--- config.mk ---
export PLATFORM = asap7
export DESIGN_NAME = fp_add_sub
export DESIGN_NICKNAME = d
export VERILOG_FILES = /design/src/rtl/fp_pkg.sv /design/src/rtl/fp_lzc.sv /design/src/rtl/fp_add_sub.sv
export SDC_FILE = /design/constraint.sdc
export NUM_CORES = 1
export LEC_CHECK = 0
export ABC_CLOCK_PERIOD_IN_PS = 2210
export BUFFER_PORTS_ARGS = -buffer_cell BUFx4_ASAP7_75t_R
export CORE_MARGIN = 0.5
export CORE_UTILIZATION = 31
export CORNER = WC
export CTS_CLUSTER_SIZE = 28
export DETAILED_ROUTE_END_ITERATION = 10
export SYNTH_ARGS = -nofsm -noshare
export SYNTH_HDL_FRONTEND = slang
export SYNTH_SLANG_ARGS = --single-unit
--- constraint.sdc ---
# times in ps, capacitances in fF
create_clock -name clock -period 2210 [get_ports clock]
set_input_delay 221 -clock clock [delete_from_list [all_inputs] [get_ports clock]]
set_output_delay 221 -clock clock [all_outputs]
set_load 1 [all_outputs]
--- src/rtl/fp_pkg.sv ---
// Shared constants, operand layout and unpack helper for the FP add/sub pipeline.
package fp_pkg;

  localparam int unsigned FP_LATENCY = 7;
  localparam int unsigned EXP_BIAS   = 127;
  localparam int unsigned EXP_W      = 8;
  localparam int unsigned FRAC_W     = 23;

  localparam logic [31:0] QNAN    = 32'h7FC0_0000;
  localparam logic [31:0] POS_INF = 32'h7F80_0000;

  typedef struct packed {
    logic              sign;
    logic [EXP_W-1:0]  exp;
    logic [FRAC_W:0]   mant;
    logic              is_zero;
    logic              is_inf;
    logic              is_nan;
  } fp_unpacked_t;

  // Unpack a binary32 value, optionally flipping its sign; denormals flush to signed zero.
  function automatic fp_unpacked_t fp_unpack(input logic [31:0] x, input logic flip);
    fp_unpacked_t     u;
    logic [EXP_W-1:0]  e;
    logic [FRAC_W-1:0] f;
    e         = x[30:23];
    f         = x[22:0];
    u.sign    = x[31] ^ flip;
    u.exp     = e;
    u.mant    = {1'b1, f};
    u.is_zero = (e == '0);
    u.is_inf  = (e == '1) && (f == '0);
    u.is_nan  = (e == '1) && (f != '0);
    if (u.is_zero) begin
      u.exp  = '0;
      u.mant = '0;
    end
    return u;
  endfunction

endpackage

--- src/rtl/fp_lzc.sv ---
// Combinational 27-bit leading-zero counter; all-zero input reports 27.
module fp_lzc (
  input  logic [26:0] value,
  output logic [4:0]  count
);

  // Highest set bit wins because later iterations overwrite earlier ones.
  always_comb begin
    count = 5'd27;
    for (int unsigned i = 0; i < 27; i++) begin
      if (value[i]) count = 5'(26 - i);
    end
  end

endmodule

--- src/rtl/fp_add_sub.sv ---
// Pipelined binary32 adder/subtractor: unpack, swap, align, add, LZC, normalize, round, pack.
module fp_add_sub
  import fp_pkg::*;
(
  input  logic        clock,
  input  logic        reset_n,
  input  logic        add_sub,
  input  logic [31:0] dataa,
  input  logic [31:0] datab,
  output logic [31:0] result
);

  // Special-case outcome and sign travel alongside the datapath.
  typedef struct packed {
    logic        special;
    logic [31:0] spec;
    logic        sign;
  } ctl_t;

  fp_unpacked_t       s1_a, s1_b;
  ctl_t               st2_ctl, s2_ctl, s3_ctl, s4_ctl, s5_ctl, s6_ctl, s7_ctl;
  logic               a_ge_b;
  logic signed [9:0]  s2_exp, s3_exp, s4_exp, s5_exp, s6_exp, s7_exp;
  logic [23:0]        s2_mbig, s2_msmall;
  logic [7:0]         s2_diff;
  logic               s2_sub, s3_sub;
  logic [4:0]         st3_sh;
  logic [26:0]        st3_ext, st3_mask, st3_shifted;
  logic               st3_sticky;
  logic [26:0]        s3_mbig, s3_msmall;
  logic [27:0]        s4_sum, s5_sum;
  logic [4:0]         st5_lz, s5_lz;
  logic               s5_zero, s6_zero, s7_zero;
  logic [26:0]        st6_m, s6_m;
  logic signed [9:0]  st6_e, st7_e;
  logic               st7_up;
  logic [24:0]        st7_mr;
  logic [22:0]        st7_frac, s7_frac;
  logic [31:0]        st8_res;

  // Stage 1: unpack and classify; subtraction folds into datab's sign.
  always_ff @(posedge clock) begin
    if (!reset_n) begin
      s1_a <= '0;
      s1_b <= '0;
    end else begin
      s1_a <= fp_unpack(dataa, 1'b0);
      s1_b <= fp_unpack(datab, add_sub);
    end
  end

  // Special-case priority and magnitude comparison for the swap.
  always_comb begin
    st2_ctl.special = 1'b1;
    st2_ctl.spec    = '0;
    if (s1_a.is_nan || s1_b.is_nan)                              st2_ctl.spec = QNAN;
    else if (s1_a.is_inf && s1_b.is_inf && (s1_a.sign != s1_b.sign)) st2_ctl.spec = QNAN;
    else if (s1_a.is_inf)                                        st2_ctl.spec = POS_INF | {s1_a.sign, 31'b0};
    else if (s1_b.is_inf)                                        st2_ctl.spec = POS_INF | {s1_b.sign, 31'b0};
    else if (s1_a.is_zero && s1_b.is_zero)                       st2_ctl.spec = {s1_a.sign & s1_b.sign, 31'b0};
    else if (s1_a.is_zero)                                       st2_ctl.spec = {s1_b.sign, s1_b.exp, s1_b.mant[22:0]};
    else if (s1_b.is_zero)                                       st2_ctl.spec = {s1_a.sign, s1_a.exp, s1_a.mant[22:0]};
    else                                                         st2_ctl.special = 1'b0;
    a_ge_b       = {s1_a.exp, s1_a.mant} >= {s1_b.exp, s1_b.mant};
    st2_ctl.sign = a_ge_b ? s1_a.sign : s1_b.sign;
  end

  // Stage 2: larger magnitude first, exponent difference.
  always_ff @(posedge clock) begin
    if (!reset_n) begin
      s2_ctl <= '0; s2_exp <= '0; s2_mbig <= '0; s2_msmall <= '0; s2_diff <= '0; s2_sub <= 1'b0;
    end else begin
      s2_ctl    <= st2_ctl;
      s2_exp    <= {2'b00, (a_ge_b ? s1_a.exp : s1_b.exp)};
      s2_mbig   <= a_ge_b ? s1_a.mant : s1_b.mant;
      s2_msmall <= a_ge_b ? s1_b.mant : s1_a.mant;
      s2_diff   <= a_ge_b ? (s1_a.exp - s1_b.exp) : (s1_b.exp - s1_a.exp);
      s2_sub    <= s1_a.sign ^ s1_b.sign;
    end
  end

  // Saturating right shift of the smaller significand with sticky collection.
  always_comb begin
    st3_sh      = (s2_diff > 8'd26) ? 5'd26 : s2_diff[4:0];
    st3_ext     = {s2_msmall, 3'b000};
    st3_mask    = '1;
    st3_mask    = ~(st3_mask << st3_sh);
    st3_shifted = st3_ext >> st3_sh;
    st3_sticky  = |(st3_ext & st3_mask);
  end

  // Stage 3: aligned significands with guard/round/sticky.
  always_ff @(posedge clock) begin
    if (!reset_n) begin
      s3_ctl <= '0; s3_exp <= '0; s3_mbig <= '0; s3_msmall <= '0; s3_sub <= 1'b0;
    end else begin
      s3_ctl    <= s2_ctl;
      s3_exp    <= s2_exp;
      s3_mbig   <= {s2_mbig, 3'b000};
      s3_msmall <= {st3_shifted[26:1], st3_shifted[0] | st3_sticky};
      s3_sub    <= s2_sub;
    end
  end

  // Stage 4: magnitude add or subtract; the swap keeps subtraction non-negative.
  always_ff @(posedge clock) begin
    if (!reset_n) begin
      s4_ctl <= '0; s4_exp <= '0; s4_sum <= '0;
    end else begin
      s4_ctl <= s3_ctl;
      s4_exp <= s3_exp;
      s4_sum <= s3_sub ? ({1'b0, s3_mbig} - {1'b0, s3_msmall})
                       : ({1'b0, s3_mbig} + {1'b0, s3_msmall});
    end
  end

  fp_lzc u_lzc (
    .value (s4_sum[26:0]),
    .count (st5_lz)
  );

  // Stage 5: leading-zero count feeding the normalizer; a zero sum is exact cancellation.
  always_ff @(posedge clock) begin
    if (!reset_n) begin
      s5_ctl <= '0; s5_exp <= '0; s5_sum <= '0; s5_lz <= '0; s5_zero <= 1'b0;
    end else begin
      s5_ctl  <= s4_ctl;
      s5_exp  <= s4_exp;
      s5_sum  <= s4_sum;
      s5_lz   <= st5_lz;
      s5_zero <= (s4_sum == '0);
    end
  end

  // Carry-out shifts right one (keeping sticky); otherwise shift left by the zero count.
  always_comb begin
    if (s5_sum[27]) begin
      st6_m = {s5_sum[27:2], s5_sum[1] | s5_sum[0]};
      st6_e = s5_exp + 10'sd1;
    end else begin
      st6_m = s5_sum[26:0] << s5_lz;
      st6_e = s5_exp - $signed({5'b00000, s5_lz});
    end
  end

  // Stage 6: normalized significand.
  always_ff @(posedge clock) begin
    if (!reset_n) begin
      s6_ctl <= '0; s6_exp <= '0; s6_m <= '0; s6_zero <= 1'b0;
    end else begin
      s6_ctl  <= s5_ctl;
      s6_exp  <= st6_e;
      s6_m    <= st6_m;
      s6_zero <= s5_zero;
    end
  end

  // Round to nearest even, renormalizing when the increment carries out.
  always_comb begin
    st7_up = s6_m[2] & (s6_m[1] | s6_m[0] | s6_m[3]);
    st7_mr = {1'b0, s6_m[26:3]} + {24'b0, st7_up};
    if (st7_mr[24]) begin
      st7_frac = st7_mr[23:1];
      st7_e    = s6_exp + 10'sd1;
    end else begin
      st7_frac = st7_mr[22:0];
      st7_e    = s6_exp;
    end
  end

  // Stage 7: rounded fraction and final exponent.
  always_ff @(posedge clock) begin
    if (!reset_n) begin
      s7_ctl <= '0; s7_exp <= '0; s7_frac <= '0; s7_zero <= 1'b0;
    end else begin
      s7_ctl  <= s6_ctl;
      s7_exp  <= st7_e;
      s7_frac <= st7_frac;
      s7_zero <= s6_zero;
    end
  end

  // Pack with overflow to inf and underflow to signed zero; a cleared pipe packs to +0.
  always_comb begin
    if (s7_ctl.special)                              st8_res = s7_ctl.spec;
    else if (s7_zero)                                st8_res = '0;
    else if (s7_exp >= $signed(10'(2 * EXP_BIAS + 1))) st8_res = {s7_ctl.sign, 8'hFF, 23'b0};
    else if (s7_exp <= 10'sd0)                       st8_res = {s7_ctl.sign, 31'b0};
    else                                             st8_res = {s7_ctl.sign, s7_exp[7:0], s7_frac};
  end

  // Output register.
  always_ff @(posedge clock) begin
    if (!reset_n) result <= '0;
    else          result <= st8_res;
  end

endmodule

# Word level (Yosys, flattened, before mapping)
# Cells that the tools add are included.
totals:
  regBits: 594
  out_inout_bits: 32
  wordCells: 173
classes:
  addsub: 8
  n_lt_le_gt_ge: 4
  eq_ne: 3
  shift: 3
  n_mux: 57
  bitwise: 11
  reduce_logical: 25
op_table:
  columns: ["operator", "count"]
  rows:
  - ["two-way mux 32 bit", 7]
  - ["two-way mux 31 bit", 4]
  - ["two-way mux 24 bit", 4]
  - ["two-way mux 4 bit", 16]
  - ["zero test 23 bit", 2]
  - ["nonzero test 23 bit", 2]
  - ["greater-or-equal comparator 32 bit", 1]
  - ["adder 27 x 27 -> 28 bit", 1]
  - ["zero test 28 bit", 1]
  - ["two-way mux 28 bit", 1]
  - ["subtractor 27 x 27 -> 28 bit", 1]
  - ["bitwise AND 27 bit", 1]
  - ["two-way mux 27 bit", 1]
  - ["NOT 27 bit", 1]
  - ["OR reduction 27 bit", 1]
  - ["<< shifter 27 x 5 -> 27 bit", 1]
  - ["<< shifter 27 x 5 -> 27 bit, first input constant", 1]
  - [">> shifter 27 x 5 -> 27 bit", 1]
  - ["adder 24 x 1 -> 25 bit", 1]
  - ["two-way mux 23 bit", 1]
  - ["adder 10 x 2 -> 10 bit, second input constant", 2]
  - ["two-way mux 10 bit", 2]
  - ["OR reduction 17 bit", 1]
  - ["== test 8 bit, second input constant", 2]
  - ["other kinds (23)", 55]

# Logic depth before layout (Yosys ltp)
# Gate-level depths: netlist (run 1).
depth:
  ltp_word: 26
  mapped_depth: 16

# Cells and area by module
# Synthesis (run 1) repeated with hierarchy kept, for this count alone.
hier_totals:
  hier_cells: 2885
  hier_area_um2: 386.326
modules_own_cells:
  columns: ["module", "instances", "cells_per_inst", "area_each_um2"]
  rows:
  - ["fp_add_sub", 1, 2828, 380.902]
  - ["fp_lzc", 1, 57, 5.424]

# Worst setup path after synthesis (run 1)
# Ideal clock, no wire load.
synth_timing:
  path_kind: "register to register"
  start: "reg s6_m[2]"
  end: "reg s7_exp[8]"
  setup_ps: 28.1
  t_arrival_ps: 833.5
  required_ps: 2181.9
  setup_slack_ps: 1348.4
  stages_incl_launch_ff: 12
  n_path_buf: 1
  synth_period_minus_slack_ps: 861.6
  path_cell_list: "DFFHQNx1 -> OR5x1 -> OR5x1 -> OR5x1 -> BUFx2 -> OR4x1 -> OR5x1 -> OR3x1 -> OR3x1 -> OR3x1 -> XOR2x2 -> AND2x2"
synth_between:
  elab_chain_cells: 3
synth_rtl:
  columns: ["item", "line_no", "source"]
  rows:
  - ["start: declaration", "fp_add_sub.sv:34", "logic [26:0] st6_m, s6_m;"]
  - ["start signal: assignment", "fp_add_sub.sv:153", "s6_m <= st6_m;"]
  - ["bitwise AND 1 bit", "fp_add_sub.sv:160", "st7_up = s6_m[2] & (s6_m[1] | s6_m[0] | s6_m[3]);"]
  - ["adder 24 x 1 -> 25 bit", "fp_add_sub.sv:161", "st7_mr = {1'b0, s6_m[26:3]} + {24'b0, st7_up};"]
  - ["two-way mux 10 bit", "fp_add_sub.sv:162", "if (st7_mr[24]) begin"]
  - ["end signal: assignment", "fp_add_sub.sv:177", "s7_exp <= st7_e;"]
  - ["end: declaration", "fp_add_sub.sv:23", "logic signed [9:0] s2_exp, s3_exp, s4_exp, s5_exp, s6_exp, s7_exp;"]
# Every way passes these cells.
# A chain may end at the register's enable or synchronous reset.

# Worst setup path after layout (run 1)
# Same ends and word-level chain as after synthesis.

==> key figures, run 1 <==
Finish
  – Fin nets: 2775
  – Fin cells: between 3000 and 4000
  – Area Growth Syn to Fin: 5.10%
  – Commonest non-fill, non-tap cell in the layout: DFFHQNx1
  – Ant diodes: 0
  – Ratio of cells with drive above 1 in the final layout: between 30% and 40%
  – Leading cell types in the layout, fill and taps excluded: DFFHQNx1, NOR2x1, INVx1

Power
  – Power, Total: just under 0.0007 W
  – Leakage power: approximately 4600 nW
  – Worst VDD drop: roughly 0.83 mV
  – PwrDens: about 1700 mW/mm^2

Routing
  – Via-to-Cell Ratio: about 7.1
  – Vias: ~22000
  – Initial DRC Count: between 700 and 800
  – Routed wire length: around 7.0 mm
  – Post-route ant nets: 0
  – DRC: 0
  – First-pass detailed-route iteration total: 4
  – DR WL/cell: about 2.3 um

STA
  – Hold_ws: about 54 ps
  – Post-layout min period: between 800 and 900 ps
  – Max Slew Vio Count: 0
  – Slew @ Worst Pin: between 200 and 300 ps
  – F_max: ~1100 MHz
  – # setup viols final: 0
  – Total negative slack: 0 ps
  – Skew final: about 16 ps
  – Slew margin rel.: between 10% and 20%
  – Period utilisation layout: slightly above 40%
  – RSZ-0062 raised after global routing: false
  – Final hold vios: 0
  – Worst Setup Slack, final: ~1300 ps

CTS
  – Post-cts sizing count: 0
  – Clock Root Buffer: BUFx8
  – CTS sink cnt: ~600
  – CTS tree: built
  – # H-tree levels: 1
  – Number of CTS-inserted buffers: 30
  – Worst-path clk slew: roughly 25 ps
  – Hold-fix buffers, CTS: 0
  – Worst-Skew Late Latency: 152 ps
  – Setup bufs post-CTS: 0
  – Max Buffers Root-to-Sink: 3

Setup path
  – R2R setup slack: 1316 ps
  – CP max FO: 8
  – RR Startpoint: s6_m[2]$_SDFF_PN0_
  – Critical Path AT: roughly 1000 ps
  – Worst Path Required: 2341 ps
  – Type of origin of the critical path: register
  – R2R cell count: 10
  – CP Class: register to register
  – Setup crit end kind: register
  – FF-to-FF End: s7_exp[8]$_SDFF_PN0_

Synthesis
  – Share of the synthesized area in the top cell type: a little under half
  – Syn Area/Cell: approximately 0.14 um^2
  – Top FF cell, synth: DFFHQNx1
  – Syn. warnings: 1
  – Seq/Total Area, Yosys: 45.4%
  – Yosys cell types: 37
  – Ys async rst share: 0%
  – Synthesized cell area: approximately 370 um^2
  – Synth area leader: DFFHQNx1
  – Seq cells post-synth: around 580
  – Area contributors post-synth: DFFHQNx1, NOR2x1, AND2x2
  – Post-synth net total: about 2800
  – Mapped Cells: between 2000 and 3000

Placement
  – Dpl hpwl: around 5.3 mm
  – Pre-CTS setup slack: around 1300 ps
  – Placer Congestion: ~0.56
  – Placed cells: approximately 3000
  – PortBufs: 98

Hold path
  – Hold_sp: s3_ctl[20]$_SDFF_PN0_
  – Worst hold-check path type: register to register
  – Hold EP: s4_ctl[20]$_SDFF_PN0_
  – WHS Path Cells: 1

Floorplanning
  – Core area: around 0.0012 mm^2
  – Starting Density: roughly 31%
  – Die Span X: about 36 um
  – # rows: 128
  – Chip Height: 35.8 um
  – # IOs: 99
  – DIE AREA: around 0.0013 mm^2

Flow run
  – Max Cap Viol: 0

GRT
  – Overflow after GRT: 0
  – GR Util All Layers: ~6.4%
  – First-pass GRT wire length: 10.6 mm
  – Number of global-route vias before repair: 19467
  – Pin count of the biggest net entering global routing: between 90 and 100

Outcome
  – Status: completed
flip-flops by register name, summed over array words and instances (netlist names), 10 cells and up:
name / count
s2_mbig: 24
s3_mbig: 24
s1_b: 36
s7_ctl: 34
s1_a: 36
s2_msmall: 24
s4_sum: 28
s6_exp: 10
s4_ctl: 34
s5_ctl: 34
s7_exp: 10
s5_sum: 28
s3_msmall: 27
result: 32
s3_ctl: 34
s2_ctl: 34
s7_frac: 23
s6_m: 27
s6_ctl: 34
critical path: stages, from the launching register on:
cell and delay, ps:
DFFHQNx1 103, OR5x1 94, OR5x1 102, OR5x1 113, OR4x1 84, OR5x1 96
OR3x1 65, OR3x1 64, OR3x1 66, XOR2x2 57, AND2x2 28
final cells by class:
class | instances | area [um^2]
fill | 5267 | 806
multi-input combinational | 1745 | 179
sequential | 583 | 170
timing repair buffer | 125 | 12.4
clock buffer | 48 | 12.2
inverter | 217 | 9.54
tap | 321 | 9.36
clock inverter | 8 | 1.74
how the worst max path moves through the flow:
stage / start / endpoint / slack, ps / cells past startpoint
floorplan: s6_m[2]$_SDFF_PN0_ / s7_exp[8]$_SDFF_PN0_ / 1348 / 11
global placement: reset_n / result[30]$_SDFF_PN0_ / 1282 / 6
detailed placement: reset_n / result[27]$_SDFF_PN0_ / 1283 / 6
CTS: s6_m[2]$_SDFF_PN0_ / s7_exp[8]$_SDFF_PN0_ / 1316 / 10
global route: s6_m[2]$_SDFF_PN0_ / s7_exp[8]$_SDFF_PN0_ / 1292 / 10
finish: s6_m[2]$_SDFF_PN0_ / s7_exp[8]$_SDFF_PN0_ / 1316 / 10
power by group:
| group | switching (W) | internal, W |
|---|---|---|
| combinational | 0.0000916 | 0.000107 |
| clock | 0.0000816 | 0.0000932 |
| sequential | 0.0000209 | 0.000283 |
synthesized netlist by cell type (all sizes together), types with 5 or more instances:
cell and n:
DFFHQN 583, NOR2 309, BUF 229, INV 217, AND2 208, NAND2 172, AND3 153, AO21 148
OA211 119, OA21 110, OR2 59, MAJ 46, OR3 43, OAI21 42, XNOR2 41, OAI22 33
XOR2 30, AO32 29, OA22 27, AND4 26, AO22 23, OR4 23, AOI21 19, AO221 18
OR5 16, AND5 10, AOI211 9, FA 6, AO211 5
per-stage QoR:
stage / area (um^2) / util (%)
6_report: 394 / 32.8
5_1_grt: 394 / 32.8
4_1_cts: 394 / 32.8
3_5_place_dp: 380 / 31.7
3_3_place_gp: 380 / 31.7
2_1_floorplan: 375 / -
per-layer routing:
metal	GRT usage [%]	wire, um	vias to the layer above
M3	12.7	3330	760
M1	-	-	9100
M6	0	0	0
M4	1.10	351	93
M5	0.740	114	0
M2	16.4	3150	11709
M7	0	0	-
cell families (layout without fill, tap and decap cells):
family,count (synthesis),count (layout),share of synthesized area [%]
simple gates,1026,1026,24.5
xor+xnor,71,71,3.04
flops,583,583,45.4
compound gates,596,596,18.2
buf+inv,446,398,6.99
fa+ha+maj,52,52,1.94
(Power assumes the default switching activity.)
==> inputs of run 2 (changes only) <==
--- a/config.mk
+++ b/config.mk
@@ -5,7 +5,7 @@
 export SDC_FILE = /design/constraint.sdc
 export NUM_CORES = 1
 export LEC_CHECK = 0
-export ABC_CLOCK_PERIOD_IN_PS = 2210
+export ABC_CLOCK_PERIOD_IN_PS = 891
 export BUFFER_PORTS_ARGS = -buffer_cell BUFx4_ASAP7_75t_R
 export CORE_MARGIN = 0.5
 export CORE_UTILIZATION = 31
==> constraint.sdc (replaced) <==
# times in ps, capacitances in fF
create_clock -name clock -period 891 [get_ports clock]
set_input_delay 89.1 -clock clock [delete_from_list [all_inputs] [get_ports clock]]
set_output_delay 89.1 -clock clock [all_outputs]
set_load 1 [all_outputs]
==> run 2 against run 1 <==
Sequential share of layout area decreased by 1.1 points. Count of clock-buffer cells in the layout decreased by 2. Global-route usage increased by 0.15 points. Wire length increased by 2.9%. Critical path type unchanged. Largest power group unchanged.
==> key figures, run 2 (same netlist as run 1, synthesis figures left out) <==
Finish
  – Final Cell Area: 404 um^2
  – Register area: 170 um^2
  – Largest regs: s1_a: 36 flops, s1_b: 36 flops
  – Area Growth Syn to Fin: 7.83%
  – Ratio of cells with drive above 1 in the final layout: between 30% and 40%
  – Ant diodes: 0
  – Final Util: around 34%
  – Commonest non-fill, non-tap cell in the layout: DFFHQNx1
  – Fin nets: a little under 3000
  – Leading cell types in the layout, fill and taps excluded: DFFHQNx1, NOR2x1, INVx1
  – Layout fillers: between 5000 and 6000
  – Area of the multi-input gates: around 180 um^2

STA
  – Total negative slack: 0 ps
  – Worst Setup Slack, final: approximately 62 ps
  – Max Slew Vio Count: 0
  – Post-layout min period: just over 800 ps
  – Period utilisation layout: roughly 93%
  – Slew margin rel.: about a tenth
  – Skew final: about 20 ps
  – F_max: approximately 1200 MHz
  – RSZ-0062 raised after global routing: false
  – Final hold vios: 0
  – # setup viols final: 0
  – Slew @ Worst Pin: between 200 and 300 ps

CTS
  – Worst-Skew Late Latency: around 150 ps
  – Setup bufs post-CTS: 0
  – Post-cts sizing count: 0
  – CTS tree: built
  – Number of CTS-inserted buffers: 31
  – # H-tree levels: 1
  – CTS sink cnt: 583
  – Worst-path clk slew: between 20 and 30 ps
  – Max Buffers Root-to-Sink: 3
  – Clock Root Buffer: BUFx8

Routing
  – Vias: 22458
  – Initial DRC Count: between 500 and 600
  – Routed wire length: slightly above 7 mm
  – DRC: 0
  – First-pass detailed-route iteration total: 7
  – Post-route ant nets: 0
  – Via-to-Cell Ratio: between 7 and 8
  – DR WL/cell: between 2 and 2.5 um

Floorplanning
  – # rows: about 130
  – # IOs: 99
  – Core area: 0.00120 mm^2
  – DIE AREA: between 0.001 and 0.0015 mm^2
  – Die Span X: roughly 36 um
  – Chip Height: between 30 and 40 um
  – Starting Density: ~31%

Power
  – Leakage power: around 4800 nW
  – Power, Total: ~0.0017 W
  – PwrDens: approximately 4200 mW/mm^2
  – Worst VDD drop: 1.77 mV

GRT
  – Pin count of the biggest net entering global routing: 101
  – First-pass GRT wire length: ~11 mm
  – GR Util All Layers: 6.53%
  – Overflow after GRT: 0
  – Number of global-route vias before repair: 20123

Setup path
  – R2R cell count: 10
  – CP Class: register to register
  – Worst Path Required: a little over 1000 ps
  – Setup crit end kind: register
  – Type of origin of the critical path: register
  – Critical Path AT: around 960 ps
  – CP max FO: 5

Placement
  – PortBufs: between 90 and 100
  – Pre-CTS setup slack: about 67 ps
  – Placed Instance Area: around 380 um^2
  – Placer Congestion: 0.581
  – Dpl hpwl: 5.36 mm

Outcome
  – Status: completed

Hold path
  – Worst hold-check path type: input pin to register
  – WHS Path Cells: 3

Flow run
  – Max Cap Viol: 0
run 2: layer usage:
layer | vias up | routed length [um] | GRT usage (%)
M3 | 875 | 3410 | 12.9
M1 | 9373 | - | -
M7 | - | 0 | 0
M6 | 0 | 0 | 0
M5 | 0 | 153 | 1.05
M2 | 12105 | 3220 | 16.8
M4 | 105 | 372 | 0.949
run 2: worst paths after layout:
check / start / endpoint / slack [ps]
max: s6_m[4]$_SDFF_PN0_ / s7_exp[8]$_SDFF_PN0_ / 62
min: dataa[24] / s1_a[28]$_SDFF_PP0_ / 9
min reg2reg: s4_ctl[33]$_SDFF_PN0_ / s5_ctl[33]$_SDFF_PN0_ / 57
max reg2reg: s6_m[4]$_SDFF_PN0_ / s7_exp[8]$_SDFF_PN0_ / 62
run 2: metrics by stage:
| step | hold slack [ps] | instances |
|---|---|---|
| floorplan | 66.7 | 2774 |
| global placement | 67.5 | 3005 |
| detailed placement | 67.4 | 3005 |
| CTS | 0.0836 | 3171 |
| global route | 0.158 | 3182 |
| finish | 8.53 | 3182 |
run 2: report_power, final:
| part | internal [W] | switching [W] |
|---|---|---|
| registers | 0.000701 | 0.0000510 |
| logic | 0.000273 | 0.000232 |
| clock network | 0.000245 | 0.000202 |
run 2: area by class of cell:
cell class,instances,area share [%]
inverter,217,2.36
timing repair buffer,262,5.57
multi-input combinational,1745,44.2
sequential,583,42.1
clock inverter,8,0.310
tap,321,2.32
clock buffer,46,3.17
run 2: repair_timing:
action,4_1_cts,5_1_grt
endpoints found under the hold margin,63,11
endpoints found under the setup margin,0,0
hold buffers,112,11
run 2: critical path: stages (launching register included):
cell and delay, ps:
DFFHQNx1 92, OR5x1 98, OR5x1 86, OR5x1 87
OR4x1 67, OR5x1 92, OR3x1 65, OR3x1 64
OR3x1 66, XOR2x2 58, AND2x2 28
==> inputs of run 3 (changes only) <==
--- a/config.mk
+++ b/config.mk
@@ -10,8 +10,10 @@
 export CORE_MARGIN = 0.5
 export CORE_UTILIZATION = 31
 export CORNER = WC
+export CTS_BUF_LIST = BUFx8_ASAP7_75t_R
 export CTS_CLUSTER_SIZE = 28
 export DETAILED_ROUTE_END_ITERATION = 10
+export SKIP_CTS_REPAIR_TIMING = 1
 export SYNTH_ARGS = -nofsm -noshare
 export SYNTH_HDL_FRONTEND = slang
 export SYNTH_SLANG_ARGS = --single-unit
==> run 3 against run 2 <==
Worst setup slack lost 2.3 ps. Global-route usage is essentially flat. Flip-flop and latch count is the same. Critical path depth is the same. Via count grew 0.12%. Critical path type unchanged. Count of clock-buffer cells in the layout grew 42. Combinational power shrank 0.8%. Sequential share of layout area is essentially flat. Design area is essentially flat. Core utilization is essentially flat.
==> key figures, run 3 (same netlist as run 1, synthesis figures left out) <==
Setup path
  – Critical Path AT: about 940 ps
  – CP Class: register to register
  – R2R cell count: 10
  – Worst Path Required: 997 ps
  – Worst setup startpoint: s6_m[4]$_SDFF_PN0_
  – Setup crit end kind: register
  – FF-to-FF End: s7_exp[8]$_SDFF_PN0_
  – CP max FO: 5
  – R2R setup slack: about 60 ps
  – Type of origin of the critical path: register
  – RR Startpoint: s6_m[4]$_SDFF_PN0_

CTS
  – # H-tree levels: 3
  – Number of CTS-inserted buffers: 70
  – CTS tree: built
  – Worst-path clk slew: between 20 and 25 ps
  – Worst-Skew Late Latency: between 100 and 150 ps
  – CTS sink cnt: 583
  – Max Buffers Root-to-Sink: 3
  – Clock Root Buffer: BUFx8

Finish
  – Final Util: between 30% and 40%
  – Ant diodes: 0
  – Commonest non-fill, non-tap cell in the layout: DFFHQNx1
  – Largest regs: s1_a: 36 flops, s1_b: 36 flops
  – Fin nets: slightly below 3000
  – Leading cell types in the layout, fill and taps excluded: DFFHQNx1, NOR2x1, INVx1
  – Final Cell Area: between 400 and 500 um^2
  – Layout fillers: 5242
  – Register area: 170 um^2
  – Area Growth Syn to Fin: 7.77%
  – Ratio of cells with drive above 1 in the final layout: 33.7%
  – Area of the multi-input gates: 179 um^2

STA
  – Hold_ws: 21.4 ps
  – Max Slew Vio Count: 0
  – F_max: approximately 1200 MHz
  – Post-layout min period: 831 ps
  – Final hold vios: 0
  – Slew @ Worst Pin: around 290 ps
  – Period utilisation layout: between 90% and 100%
  – Total negative slack: 0 ps
  – # setup viols final: 0
  – Worst Setup Slack, final: between 60 and 70 ps
  – Skew final: roughly 11 ps
  – RSZ-0062 raised after global routing: false
  – Slew margin rel.: under 10%

Hold path
  – Worst hold-check path type: input pin to register
  – Hold_sp: datab[16]
  – WHS Path Cells: 3
  – Hold EP: s1_b[19]$_SDFF_PP0_

Power
  – Worst VDD drop: 1.48 mV
  – Leakage power: 4760 nW
  – PwrDens: ~4300 mW/mm^2

Flow run
  – Max Cap Viol: 0

GRT
  – Number of global-route vias before repair: 19896
  – Overflow after GRT: 0
  – Pin count of the biggest net entering global routing: 101
  – First-pass GRT wire length: roughly 11 mm
  – GR Util All Layers: 6.58%

Floorplanning
  – Core area: between 0.001 and 0.0015 mm^2
  – # IOs: 99
  – DIE AREA: 0.00128 mm^2
  – Starting Density: around 31%
  – Die Span X: roughly 36 um
  – Chip Height: 35.8 um
  – # rows: about 130

Placement
  – PortBufs: 98
  – Pre-CTS setup slack: between 60 and 70 ps
  – Placer Congestion: just under 0.6
  – Placed Instance Area: between 300 and 400 um^2
  – Dpl hpwl: approximately 5.4 mm

Routing
  – Post-route ant nets: 0
  – DRC: 0
  – Via-to-Cell Ratio: about 7
  – Initial DRC Count: 598
  – DR WL/cell: 2.25 um
  – Routed wire length: around 7.2 mm
  – First-pass detailed-route iteration total: 4
  – Vias: about 22000

Outcome
  – Status: completed
==> run 3: area by class of cell <==
class	instances	area share [%]
Multi-Input combinational cell	1745	44.2
Sequential cell	583	42.1
Timing Repair Buffer	202	4.49
Clock buffer	88	3.81
Inverter	217	2.36
Tap cell	321	2.32
Clock inverter	38	0.697
==> run 3: metal layers <==
metal  track usage (%)  vias to the layer above  routed length, um
M1                   -                     9364                  -
M2                16.7                    12081               3210
M3                12.5                      884               3370
M4                1.65                      154                441
M5                1.22                        2                160
M6                   0                        0                  0
M7                   0                        -                  0
==> run 3: through the flow <==
step	total power (W)	instances
6_report	0.00174	3194
5_1_grt	0.00180	3194
4_1_cts	0.00175	3131
3_5_place_dp	0.00128	3005
3_3_place_gp	0.00127	3005
2_1_floorplan	0.00122	2774
==> run 3: report_power, final <==
part / switching (W) / internal [W] / total, W
logic: 0.000231 / 0.000270 / 0.000504
clock network: 0.000214 / 0.000271 / 0.000485
registers: 0.0000512 / 0.000702 / 0.000755
==> run 3: worst max-delay path by stage <==
stage / endpoint / slack, ps / cells after the start
2_1_floorplan: s7_exp[8]$_SDFF_PN0_ / 29 / 11
3_3_place_gp: s7_exp[8]$_SDFF_PN0_ / 67 / 10
3_5_place_dp: s7_exp[8]$_SDFF_PN0_ / 67 / 10
4_1_cts: s7_exp[8]$_SDFF_PN0_ / 63 / 10
5_1_grt: s7_exp[8]$_SDFF_PN0_ / 44 / 10
6_report: s7_exp[8]$_SDFF_PN0_ / 60 / 10
==> run 3: worst max-delay path, stage by stage, from the launching register on <==
cell and delay [ps]:
DFFHQNx1 91, OR5x1 98, OR5x1 86, OR5x1 87, OR4x1 67, OR5x1 92, OR3x1 65, OR3x1 65
OR3x1 66, XOR2x2 58, AND2x2 28
